File: src/rtl/pc_branch_unit_pkg.sv
// Shared definitions for the PC / branch unit: branch funct3 encodings,
// FSM state encoding and the default reset PC.
package pc_branch_unit_pkg;

   localparam logic [31:0] DefaultResetPc = 32'h0100_0000;

   localparam logic [2:0] F3Beq  = 3'b000;
   localparam logic [2:0] F3Bne  = 3'b001;
   localparam logic [2:0] F3Blt  = 3'b100;
   localparam logic [2:0] F3Bge  = 3'b101;
   localparam logic [2:0] F3Bltu = 3'b110;
   localparam logic [2:0] F3Bgeu = 3'b111;

   // Number of unstalled cycles spent squashing IF/ID after a redirect.
   localparam logic [1:0] FlushCycles = 2'd2;

   typedef enum logic [1:0] {
      StRun   = 2'd0,
      StFlush = 2'd1,
      StHalt  = 2'd2
   } pcState_t;

endpackage

File: src/rtl/branch_decide.sv
// Combinational branch decision and target generation for the EX-stage op.
module branch_decide
   import pc_branch_unit_pkg::*;
(
   input  logic        isBranch,
   input  logic        isJal,
   input  logic        isJalr,
   input  logic [2:0]  funct3,
   input  logic [31:0] exPc,
   input  logic [31:0] imm,
   input  logic [31:0] rs1,
   input  logic        brEq,
   input  logic        brLt,
   output logic        brUn,
   output logic        branchTaken,
   output logic        redirectReq,
   output logic [31:0] target
);

   logic        condMet;
   logic [31:0] sum;

   always_comb begin
      brUn = isBranch && ((funct3 == F3Bltu) || (funct3 == F3Bgeu));

      condMet = 1'b0;
      case (funct3)
         F3Beq:          condMet = brEq;
         F3Bne:          condMet = !brEq;
         F3Blt, F3Bltu:  condMet = brLt;
         F3Bge, F3Bgeu:  condMet = !brLt;
         default:        condMet = 1'b0;
      endcase

      branchTaken = isBranch && condMet;
      redirectReq = isJal || isJalr || branchTaken;

      sum    = (isJalr ? rs1 : exPc) + imm;
      target = isJalr ? {sum[31:1], 1'b0} : sum;
   end

endmodule

File: src/rtl/pc_branch_unit.sv
// Fetch PC register, redirect/flush/halt FSM and branch statistics counters.
module pc_branch_unit
   import pc_branch_unit_pkg::*;
#(
   parameter logic [31:0] RESET_PC = DefaultResetPc,
   parameter int unsigned CNT_W    = 16
) (
   input  logic              clock,
   input  logic              reset,
   input  logic              ex_valid,
   input  logic              stall,
   input  logic              ex_is_branch,
   input  logic              ex_is_jal,
   input  logic              ex_is_jalr,
   input  logic [2:0]        ex_funct3,
   input  logic [31:0]       ex_pc,
   input  logic [31:0]       ex_imm,
   input  logic [31:0]       ex_rs1,
   input  logic              BrEq,
   input  logic              BrLT,
   output logic              BrUn,
   output logic [31:0]       pc,
   output logic              flush,
   output logic              halted,
   output logic              misalign_err,
   output logic [CNT_W-1:0]  taken_cnt,
   output logic [CNT_W-1:0]  branch_cnt
);

   localparam logic [CNT_W-1:0] CntOne = {{(CNT_W-1){1'b0}}, 1'b1};
   localparam logic [CNT_W-1:0] CntMax = {CNT_W{1'b1}};

   pcState_t         stateQ, stateD;
   logic [31:0]      pcQ, pcD;
   logic [1:0]       flushCntQ, flushCntD;
   logic             misalignQ, misalignD;
   logic [CNT_W-1:0] takenCntQ, takenCntD;
   logic [CNT_W-1:0] branchCntQ, branchCntD;

   logic        branchTaken;
   logic        redirectReq;
   logic [31:0] target;
   logic        accept;
   logic        redirect;

   branch_decide u_decide (
      .isBranch    (ex_is_branch),
      .isJal       (ex_is_jal),
      .isJalr      (ex_is_jalr),
      .funct3      (ex_funct3),
      .exPc        (ex_pc),
      .imm         (ex_imm),
      .rs1         (ex_rs1),
      .brEq        (BrEq),
      .brLt        (BrLT),
      .brUn        (BrUn),
      .branchTaken (branchTaken),
      .redirectReq (redirectReq),
      .target      (target)
   );

   // Only RUN accepts EX ops; stall never blocks an accepted op.
   assign accept   = ex_valid && (stateQ == StRun);
   assign redirect = accept && redirectReq;

   always_comb begin
      stateD     = stateQ;
      pcD        = pcQ;
      flushCntD  = flushCntQ;
      misalignD  = 1'b0;
      takenCntD  = takenCntQ;
      branchCntD = branchCntQ;

      unique case (stateQ)
         StRun: begin
            if (redirect) begin
               if (target[1:0] == 2'b00) begin
                  pcD       = target;
                  stateD    = StFlush;
                  flushCntD = FlushCycles;
               end else begin
                  misalignD = 1'b1;
                  stateD    = StHalt;
               end
            end else if (!stall) begin
               pcD = pcQ + 32'd4;
            end
         end
         StFlush: begin
            if (!stall) begin
               pcD       = pcQ + 32'd4;
               flushCntD = flushCntQ - 2'd1;
               if (flushCntQ <= 2'd1) begin
                  stateD = StRun;
               end
            end
         end
         StHalt: begin
         end
         default: stateD = StRun;
      endcase

      if (accept && ex_is_branch && (branchCntQ != CntMax)) begin
         branchCntD = branchCntQ + CntOne;
      end
      if (accept && branchTaken && (takenCntQ != CntMax)) begin
         takenCntD = takenCntQ + CntOne;
      end
   end

   always_ff @(posedge clock) begin
      if (reset) begin
         stateQ     <= StRun;
         pcQ        <= RESET_PC;
         flushCntQ  <= 2'd0;
         misalignQ  <= 1'b0;
         takenCntQ  <= '0;
         branchCntQ <= '0;
      end else begin
         stateQ     <= stateD;
         pcQ        <= pcD;
         flushCntQ  <= flushCntD;
         misalignQ  <= misalignD;
         takenCntQ  <= takenCntD;
         branchCntQ <= branchCntD;
      end
   end

   assign pc           = pcQ;
   assign flush        = (stateQ != StRun);
   assign halted       = (stateQ == StHalt);
   assign misalign_err = misalignQ;
   assign taken_cnt    = takenCntQ;
   assign branch_cnt   = branchCntQ;

endmodule

File: config.mk
export PLATFORM = ihp-sg13g2
export DESIGN_NAME = pc_branch_unit
export DESIGN_NICKNAME = d
export VERILOG_FILES = /design/src/rtl/pc_branch_unit_pkg.sv /design/src/rtl/branch_decide.sv /design/src/rtl/pc_branch_unit.sv
export SDC_FILE = /design/constraint.sdc
export NUM_CORES = 1
export LEC_CHECK = 0
export BUFFER_PORTS_ARGS = -buffer_cell sg13g2_buf_2
export CAP_MARGIN = 20
export CORE_ASPECT_RATIO = 0.75
export CORE_MARGIN = 22
export CORE_UTILIZATION = 45
export DETAILED_ROUTE_END_ITERATION = 6
export PLACE_DENSITY = 0.69
export SLEW_MARGIN = 40
export SYNTH_ARGS = -nofsm -noshare
export SYNTH_HDL_FRONTEND = slang
export SYNTH_SLANG_ARGS = --single-unit
File: constraint.sdc
create_clock -name clock -period 3.7 [get_ports clock]
set_clock_uncertainty 0.05 [all_clocks]
set_input_delay 0 -clock clock [delete_from_list [all_inputs] [get_ports clock]]
set_output_delay 0 -clock clock [all_outputs]
set_load 0.05 [all_outputs]
==> impl_metrics.tcl, run 1 <==
set metrics [dict create \
    synth_comb_area_leader "simple AND/OR/NAND/NOR gates" \
    seqPwrFrac_pct 42.1 \
    p_leak_uw 0.652 \
    row_count 34 \
    cts_buffers 17 \
    viasPerCell 5.58 \
    path_clk_slew_ns 0.03 \
    totalWireLength_um 23200 \
    hold_path_depth 5 \
    avgSynthCellArea_um2 13.7 \
    synth_commonest_cells "nor2_1, o21ai_1, dfrbpq_1" \
    yosys.area.top_type_share_pct 32.5 \
    hold_viol 0 \
    worstReg2RegEnd "pc[31]" \
    port_buffers 175 \
    antenna_left 0 \
    path_max_fanout 8 \
    drv_slew 0 \
    clkPwrFrac_pct 34.4 \
    fin_area_um2 13100 \
    status "finished with violations" \
    power.internal_uw 1990 \
    fin_nets 1118 \
    cts_buffer_depth 2 \
    synth_area_um2 10400 \
    metal3_usage_pct 12.7 \
    ys_seq_area_share_pct 32.5 \
    yosys.area.top_type "dfrbpq_1" \
    yosys.area_share.xor_xnor_pct 11.3 \
    metal2_usage_pct 20.6 \
    htree_num_levels 4 \
    r2r_cells 15 \
    first_global_vias 5849 \
    rsz0062_at_grt "no" \
    fin_crit_ns 2.66 \
    violations "max-fanout violations" \
    clockRootBuffer "buf_8" \
    tapCellCount 0 \
    die_h_um 176 \
    clock_sinks 69 \
    switchingPower_uw 699 \
    ir_drop_v 0.00519 \
    yosysMostFrequentCell "nor2_1" \
    fmax_mhz 376 \
    start_util_pct 46.2 \
    hold_path.class "in -> reg" \
    slew_headroom_pct 87.8 \
    fin_crit_sh_pct 71.8 \
    critical_path_class "in -> reg" \
    routedWlPerCell_um 22.8 \
    wl_metal2_um 12800 \
    ys.flop_type "dfrbpq_1" \
    combPwrFrac_pct 23.5 \
    ys_ff_latch 69 \
    die_w_um 219 \
    area_growth_pct 26.3 \
    synthTopCellsByArea "dfrbpq_1, xnor2_1, o21ai_1, nor2_1, mux2_1" \
    muxShareOfSynthArea_pct 5.69 \
    cts_tree "built" \
    metal4_length_um 326 \
    drive_gt1_share_pct 20.4 \
    synthCells 759 \
    post-cts-setup-buffers 0 \
    p_per_area_nw_per_um2 205 \
    dp_hpwl_um 19400 \
    antennaDiodeCount 0 \
    grt_first_pass_wirelength_um 36700 \
    setup_slack_ns 1.04 \
    maxCapViolations 0 \
    worstPathArrival_ns 2.78 \
    antenna_found_initial 0 \
    yosys.area_share.simple_pct 25.6 \
    routabilityCongestion 0.555 \
    synth_compound_area_share_pct 19.0 \
    gr-usage-metal4_pct 0 \
    min-delay-start "ex_imm[15]" \
    startpoint_type "input pin" \
    synth_cell_type_count 38 \
    drv_fanout 1 \
    core_area_um2 22500 \
    dieArea_um2 38500 \
    sw_frac_of_total_pct 26.0 \
    dr.pass1.iters 4 \
    reg2reg_setup_slack_ns 1.08 \
    ys_warn_count 1 \
    insertion_delay_ns 0.29 \
    gr-total-overflow 0 \
    route.detailed.drc 0 \
    grtUsageTotal_pct 8.10 \
    ios 176 \
    dpl_worst_slack_ns 0.716 \
    min_to "pc[15]" \
    drt_iter0_drc 201 \
    wl_metal3_um 10100 \
    placed_area_um2 12300 \
    grt_max_degree 17 \
    end_kind "flop" \
    required_ns 3.82 \
    crit-reg2reg-launch "pc[2]" \
    setup_viol 0 \
    setup-tns-final_ns 0 \
    gr-max-usage-layer "Metal2" \
    worst_pin_slew_ns 0.305 \
    vias 5684 \
]
-- cell families after synthesis --
family	count (synthesis)
AND/OR/NAND/NOR	306
flip-flops	69
multiplexers	32
other	1
buffers and inverters	76
AO/OA/AOI/OAI	194
XOR/XNOR	81
-- repair_timing --
item                      in CTS  in global routing
gates resized for setup        0                  0
hold endpoints to repair       9                  0
hold buffers                   3                  0
-- routing by layer --
layer | share of wire (%) | vias to the layer above
Metal1 | - | 3108
Metal2 | 55 | 2519
Metal3 | 43 | 57
Metal4 | 1.4 | 0
Metal5 | 0 | -
-- flip-flops by register name (all words and copies together) (netlist names) --
signal,count
flushCntQ,2
misalign_err,1
branch_cnt,16
taken_cnt,16
stateQ,2
pc,32
-- power groups by stage --
| stage | clock [µW] | sequential [µW] | combinational (µW) |
|---|---|---|---|
| after global routing | 974 | 1140 | 695 |
| after floorplan | 0 | 1220 | 367 |
| after detailed placement | 0 | 1140 | 629 |
| final | 923 | 1130 | 632 |
| after global placement | 0 | 1140 | 626 |
| after CTS | 939 | 1130 | 634 |
-- metrics by stage --
stage | instances | utilization (%) | hold WS [ns] | total power, µW
after floorplan | 827 | - | 0.0660 | 1590
after global placement | 988 | 54.5 | 0.132 | 1770
after detailed placement | 988 | 54.5 | 0.126 | 1770
after CTS | 1019 | 58.3 | 0.0149 | 2710
after global routing | 1019 | 58.3 | 0.0245 | 2810
final | 1019 | 58.3 | 0.0307 | 2690
-- final cells by class --
cell class	instances	area [µm²]
clock inverters	11	59.9
multi-input cells	613	6400
fillers	1298	9390
flip-flops and latches	69	3380
clock buffers	17	749
inverters	27	147
repair buffers	213	1890
tie cells	69	501
-- cell usage in the layout, fill, tap and decap left out, types with 11 or more instances in the layout --
cell type    n
buf_2      175
nor2_1      88
o21ai_1     85
dfrbpq_1    69
tiehi       69
nand2_1     61
xnor2_1     57
a21oi_1     50
inv_1       38
buf_1       35
nand3_1     29
and2_1      26
mux2_1      26
xor2_1      24
nor3_1      22
a22oi_1     21
a21o_1      18
a221oi_1    18
buf_16      16
or2_1       15
nand2b_1    12
nor2b_1     11
and3_1      11
-- how the worst max path moves through the flow --
stage	from	end	cells past startpoint	slack, ns
after global placement	ex_is_jalr	pc[31]	18	0.82
final	ex_is_jalr	pc[31]	18	1.04
after floorplan	pc[2]	pc[31]	19	1.09
after detailed placement	ex_is_jalr	pc[31]	18	0.72
after CTS	ex_is_jalr	pc[31]	18	1.02
after global routing	ex_is_jalr	pc[31]	18	0.72
-- critical path, cell delays in order --
cell	delay, ns
buf_2	0.09
buf_1	0.17
buf_1	0.22
mux2_2	0.24
xnor2_1	0.14
or2_1	0.14
o21ai_1	0.11
a21oi_1	0.10
nor2_2	0.11
o21ai_1	0.09
a21o_2	0.16
a221oi_1	0.30
a221oi_1	0.12
nor4_2	0.27
a221oi_1	0.10
nor3_2	0.14
mux2_1	0.19
a21oi_1	0.07
No activity file was read; power rests on OpenSTA's default activity.
==> run 2, diff against run 1 <==
--- a/config.mk
+++ b/config.mk
@@ -11,7 +11,7 @@
 export CORE_MARGIN = 22
 export CORE_UTILIZATION = 45
 export DETAILED_ROUTE_END_ITERATION = 6
-export PLACE_DENSITY = 0.69
+export PLACE_DENSITY = 0.72
 export SLEW_MARGIN = 40
 export SYNTH_ARGS = -nofsm -noshare
 export SYNTH_HDL_FRONTEND = slang
==> constraint.sdc (replaced) <==
create_clock -name clock -period 2.4 [get_ports clock]
set_clock_uncertainty 0.05 [all_clocks]
set_input_delay 0 -clock clock [delete_from_list [all_inputs] [get_ports clock]]
set_output_delay 0 -clock clock [all_outputs]
set_load 0.05 [all_outputs]
==> impl_metrics.tcl, run 2 (synthesized netlist as in run 1, its figures left out) <==
set metrics [dict create \
    status "finished with violations" \
    violations "max-fanout violations" \
    drive_gt1_share_pct 21.2 \
    r2r_cells 15 \
    dp_hpwl_um 19700 \
    reg2reg_setup_slack_ns 0.11 \
    hold_viol 0 \
    drv_slew 0 \
    tapCellCount 0 \
    p_leak_uw 0.639 \
    grt_max_degree 17 \
    core_area_um2 22500 \
    seqPwrFrac_pct 41.7 \
    antennaDiodeCount 0 \
    critical_path_class "reg -> reg" \
    startpoint_type "flop" \
    drt_iter0_drc 164 \
    cts_tree "built" \
    maxCapViolations 0 \
    routedWlPerCell_um 22.1 \
    clockRootBuffer "buf_8" \
    p_per_area_nw_per_um2 312 \
    worstReg2RegEnd "pc[31]" \
    dr.pass1.iters 4 \
    end_kind "flop" \
    die_w_um 219 \
    grtUsageTotal_pct 8.07 \
    slowest_stage "and4_2" \
    cts_buffers 17 \
    setup-tns-final_ns 0 \
    fin_crit_ns 2.29 \
    sw_frac_of_total_pct 26.0 \
    power.internal_uw 3110 \
    setup_viol 0 \
    placed_area_um2 12600 \
    antenna_found_initial 0 \
    start_util_pct 46.2 \
    worstPathArrival_ns 2.41 \
    final_common_cell "buf_2" \
    placed_cells 1022 \
    grt_first_pass_wirelength_um 36600 \
    path_max_fanout 5 \
    drv_fanout 1 \
    port_buffers 175 \
    dieArea_um2 38500 \
    ios 176 \
    die_h_um 176 \
    clock_sinks 69 \
    route.detailed.drc 0 \
    cts_buffer_depth 2 \
    vias 5762 \
    worst_pin_slew_ns 0.296 \
    first_global_vias 5947 \
    hold_path.class "in -> reg" \
    largest_register_ffs 32 \
    clkPwrFrac_pct 34.4 \
    totalWireLength_um 23400 \
    required_ns 2.51 \
    crit-reg2reg-launch "pc[4]" \
    antenna_left 0 \
    fin_crit_sh_pct 95.5 \
    combPwrFrac_pct 24.0 \
    row_count 34 \
    fin_nets 1155 \
    ir_drop_v 0.00851 \
    insertion_delay_ns 0.29 \
    n_fill_cell 1269 \
    viasPerCell 5.44 \
    fmax_mhz 436 \
    slowest_delay_ns 0.22 \
    slew_headroom_pct 88.2 \
    fin_area_um2 13500 \
    layout_common_cells "buf_2, nor2_1, o21ai_1" \
    path_clk_slew_ns 0.03 \
    final_cells 1060 \
    startpoint "pc[4]" \
    gr-total-overflow 0 \
    routabilityCongestion 0.557 \
    htree_num_levels 4 \
    area_growth_pct 29.8 \
    worstPathCellList "and3_1 -> and4_2 -> nand2_2 -> nor2_2 -> and3_2 -> and3_2 -> and4_2 -> nand2_2 -> nor3_2 -> and2_2 -> nand3_1 -> nor3_2 -> a221oi_1 -> o21ai_1 -> a21oi_1" \
    switchingPower_uw 1090 \
    cp-endpoint "pc[31]" \
]
-- run 2: cell count changes in the layout (fill, tap and decap cells not counted), sizes merged --
cell  change
buf      +41
-- run 2: per-stage QoR --
| step | total power, µW | hold slack (ns) | util, % | worst slack (ns) |
|---|---|---|---|---|
| 2_1_floorplan | 2450 | 0.0660 | - | 0.00986 |
| 3_3_place_gp | 2750 | 0.125 | 55.8 | 0.0191 |
| 3_5_place_dp | 2760 | 0.136 | 55.8 | -0.101 |
| 4_1_cts | 4230 | 0.0126 | 59.8 | 0.0632 |
| 5_1_grt | 4390 | 0.0231 | 59.9 | -0.0346 |
| 6_report | 4200 | 0.0327 | 59.9 | 0.108 |
-- run 2: worst min path at each step --
stage          startpoint           end  depth (start not counted)
2_1_floorplan       reset        pc[24]                          2
3_3_place_gp        reset  taken_cnt[8]                          2
3_5_place_dp        reset  taken_cnt[8]                          2
4_1_cts        ex_imm[15]        pc[15]                          5
5_1_grt        ex_imm[15]        pc[15]                          5
6_report       ex_imm[15]        pc[15]                          5
-- run 2: cell type report --
type	instances	area, µm²	area share (%)
Clock buffer	21	778	5.77
Clock inverter	11	59.9	0.444
Inverter	27	147	1.09
Multi-Input combinational cell	613	6430	47.7
Sequential cell	69	3390	25.1
Tie cell	69	501	3.71
Timing Repair Buffer	250	2190	16.2
-- run 2: power groups by stage --
stage          sequential, µW  combinational, µW  clock (µW)
5_1_grt                  1760               1100        1530
3_5_place_dp             1760                999           0
4_1_cts                  1750               1010        1470
3_3_place_gp             1760                993           0
6_report                 1750               1010        1440
2_1_floorplan            1890                567           0
-- run 2: layer usage --
layer   up-vias  global-route usage, %  routed length, µm  part of all wire [%]
Metal1     3197                      -                  -                     -
Metal2     2498                   20.2              12800                    55
Metal5        -                      0                  8                 0.034
Metal3       64                   12.9              10300                    44
Metal4        3                      0                311                   1.3
-- run 2: critical path, delay by kind of cell, from the launching register on --
kind            cells  cell delay (ns)
compound gates      3             0.22
flops               1             0.21
simple gates       12             1.69
-- run 2: what timing repair did --
| item | 4_1_cts | 5_1_grt |
|---|---|---|
| setup buffers | 0 | 3 |
| gates resized for setup | 0 | 4 |
| hold buffers | 3 | 0 |
| endpoints found under the hold margin | 8 | 0 |
| setup endpoints to repair | 0 | 3 |
==> run 3, diff against run 2 <==
--- a/config.mk
+++ b/config.mk
@@ -7,11 +7,13 @@
 export LEC_CHECK = 0
 export BUFFER_PORTS_ARGS = -buffer_cell sg13g2_buf_2
 export CAP_MARGIN = 20
+export CELL_PAD_IN_SITES_DETAIL_PLACEMENT = 0
+export CELL_PAD_IN_SITES_GLOBAL_PLACEMENT = 1
 export CORE_ASPECT_RATIO = 0.75
 export CORE_MARGIN = 22
-export CORE_UTILIZATION = 45
+export CORE_UTILIZATION = 38
 export DETAILED_ROUTE_END_ITERATION = 6
-export PLACE_DENSITY = 0.72
+export PLACE_DENSITY_LB_ADDON = 0.1
 export SLEW_MARGIN = 40
 export SYNTH_ARGS = -nofsm -noshare
 export SYNTH_HDL_FRONTEND = slang
==> impl_metrics.tcl, run 3 (synthesized netlist as in run 1, its figures left out) <==
set metrics [dict create \
    insertion_delay_ns 0.30 \
    gr-total-overflow 0 \
    row_count 37 \
    grt_max_degree 17 \
    placed_cells 1038 \
    htree_num_levels 4 \
    path_max_fanout 5 \
    fin_crit_ns 2.30 \
    fin_area_um2 13700 \
    totalWireLength_um 24900 \
    p_leak_uw 0.873 \
    antenna_left 0 \
    ir_drop_v 0.00423 \
    hold_path.class "in -> reg" \
    drt_iter0_drc 175 \
    path_clk_slew_ns 0.03 \
    fin_crit_sh_pct 95.9 \
    routabilityCongestion 0.555 \
    drv_fanout 1 \
    core_area_um2 26700 \
    worst_pin_slew_ns 0.287 \
    rsz0062_at_grt "yes" \
    maxCapViolations 0 \
    tapCellCount 0 \
    clockRootBuffer "buf_8" \
    final_cells 1077 \
    die_w_um 235 \
    end_kind "flop" \
    p_per_area_nw_per_um2 311 \
    wl_metal2_um 13500 \
    setup-tns-final_ns 0 \
    worstPathArrival_ns 2.42 \
    worstReg2RegEnd "pc[31]" \
    dp_hpwl_um 20800 \
    vias 5773 \
    reg2reg_setup_slack_ns 0.1 \
    startpoint_type "flop" \
    cts_buffers 17 \
    route.detailed.drc 0 \
    slew_headroom_pct 88.5 \
    layout_common_cells "buf_2, nor2_1, buf_1" \
    setup_slack_ns 0.0974 \
    metal4_length_um 225 \
    die_h_um 187 \
    hold_path_depth 4 \
    viasPerCell 5.36 \
    crit-reg2reg-launch "pc[4]" \
    port_buffers 175 \
    violations "max-fanout violations" \
    fin_nets 1172 \
    dr.pass1.iters 4 \
    wl_metal3_um 11200 \
    area_growth_pct 31.5 \
    required_ns 2.52 \
    critical_path_class "reg -> reg" \
    antenna_found_initial 0 \
    hold_viol 0 \
    start_util_pct 39.0 \
    r2r_cells 15 \
    setup_viol 0 \
    grtUsageTotal_pct 7.59 \
    fmax_mhz 434 \
    drive_gt1_share_pct 21.3 \
    min-delay-start "ex_imm[30]" \
    status "finished with violations" \
    final_common_cell "buf_2" \
    antennaDiodeCount 0 \
    min_to "pc[30]" \
    routedWlPerCell_um 23.1 \
    drv_slew 0 \
    placed_area_um2 12700 \
    cts_buffer_depth 2 \
    largest_register_ffs 32 \
    ios 176 \
    dpl_worst_slack_ns -0.203 \
    cts_tree "built" \
    dieArea_um2 44000 \
    first_global_vias 6204 \
    p_total_uw 4250 \
    grt_first_pass_wirelength_um 39300 \
    clock_sinks 69 \
]
run 3: cell types whose count changed in the layout (fill, tap and decap cells not counted), sizes merged:
cell         change
buf             +16
dlygate4sd3      +1
run 3: worst max-delay path: stages (launching register included):
cell and delay [ns]:
dfrbpq_2 0.21, and3_1 0.14, and4_2 0.23, nand2_2 0.09
nor2_2 0.08, and3_2 0.19, and3_2 0.18, and4_2 0.22
nand2_2 0.08, nor3_2 0.12, and2_2 0.14, nand3_1 0.12
nor3_2 0.12, a221oi_1 0.09, o21ai_1 0.07, a21oi_1 0.05
run 3: how the worst max path moves through the flow:
stage	start	to	slack, ns	cells after the start
after floorplan	pc[4]	pc[31]	0.01	19
after global placement	ex_is_jalr	pc[29]	-0.05	16
after detailed placement	ex_is_jalr	pc[29]	-0.20	16
after CTS	pc[4]	pc[31]	0.01	15
after global routing	pc[4]	pc[31]	-0.02	15
final	pc[4]	pc[31]	0.1	15
run 3: power breakdown:
part	switching [µW]	internal, µW
Clock	438	1030
Combinational	631	404
Sequential	57.5	1690
Total	1130	3120
run 3: routing by layer:
metal | part of all wire, % | track usage, % | vias up
Metal5 | 0 | 0 | -
Metal4 | 0.91 | 0.0784 | 0
Metal3 | 45 | 12.6 | 44
Metal2 | 54 | 18.3 | 2502
Metal1 | - | - | 3227
run 3: final cells by class:
type                    instances  area (µm²)
fillers                      1631       13000
flip-flops and latches         69        3390
multi-input cells             613        6450
inverters                      27         147
clock buffers                  21         778
repair buffers                267        2340
clock inverters                11        59.9
tie cells                      69         501
run 3: through the flow:
step                utilization, %  hold slack (ns)
floorplan                        -           0.0660
global placement              47.6            0.202
detailed placement            47.6            0.203
CTS                           51.0           0.0164
global route                  51.3           0.0586
finish                        51.3           0.0448
run 3: what timing repair did:
item                                    in CTS  in global routing
hold buffers                                 4                  0
endpoints found under the setup margin       0                  7
setup buffers                                0                  3
resized for setup                            0                  7
endpoints found under the hold margin       19                  0
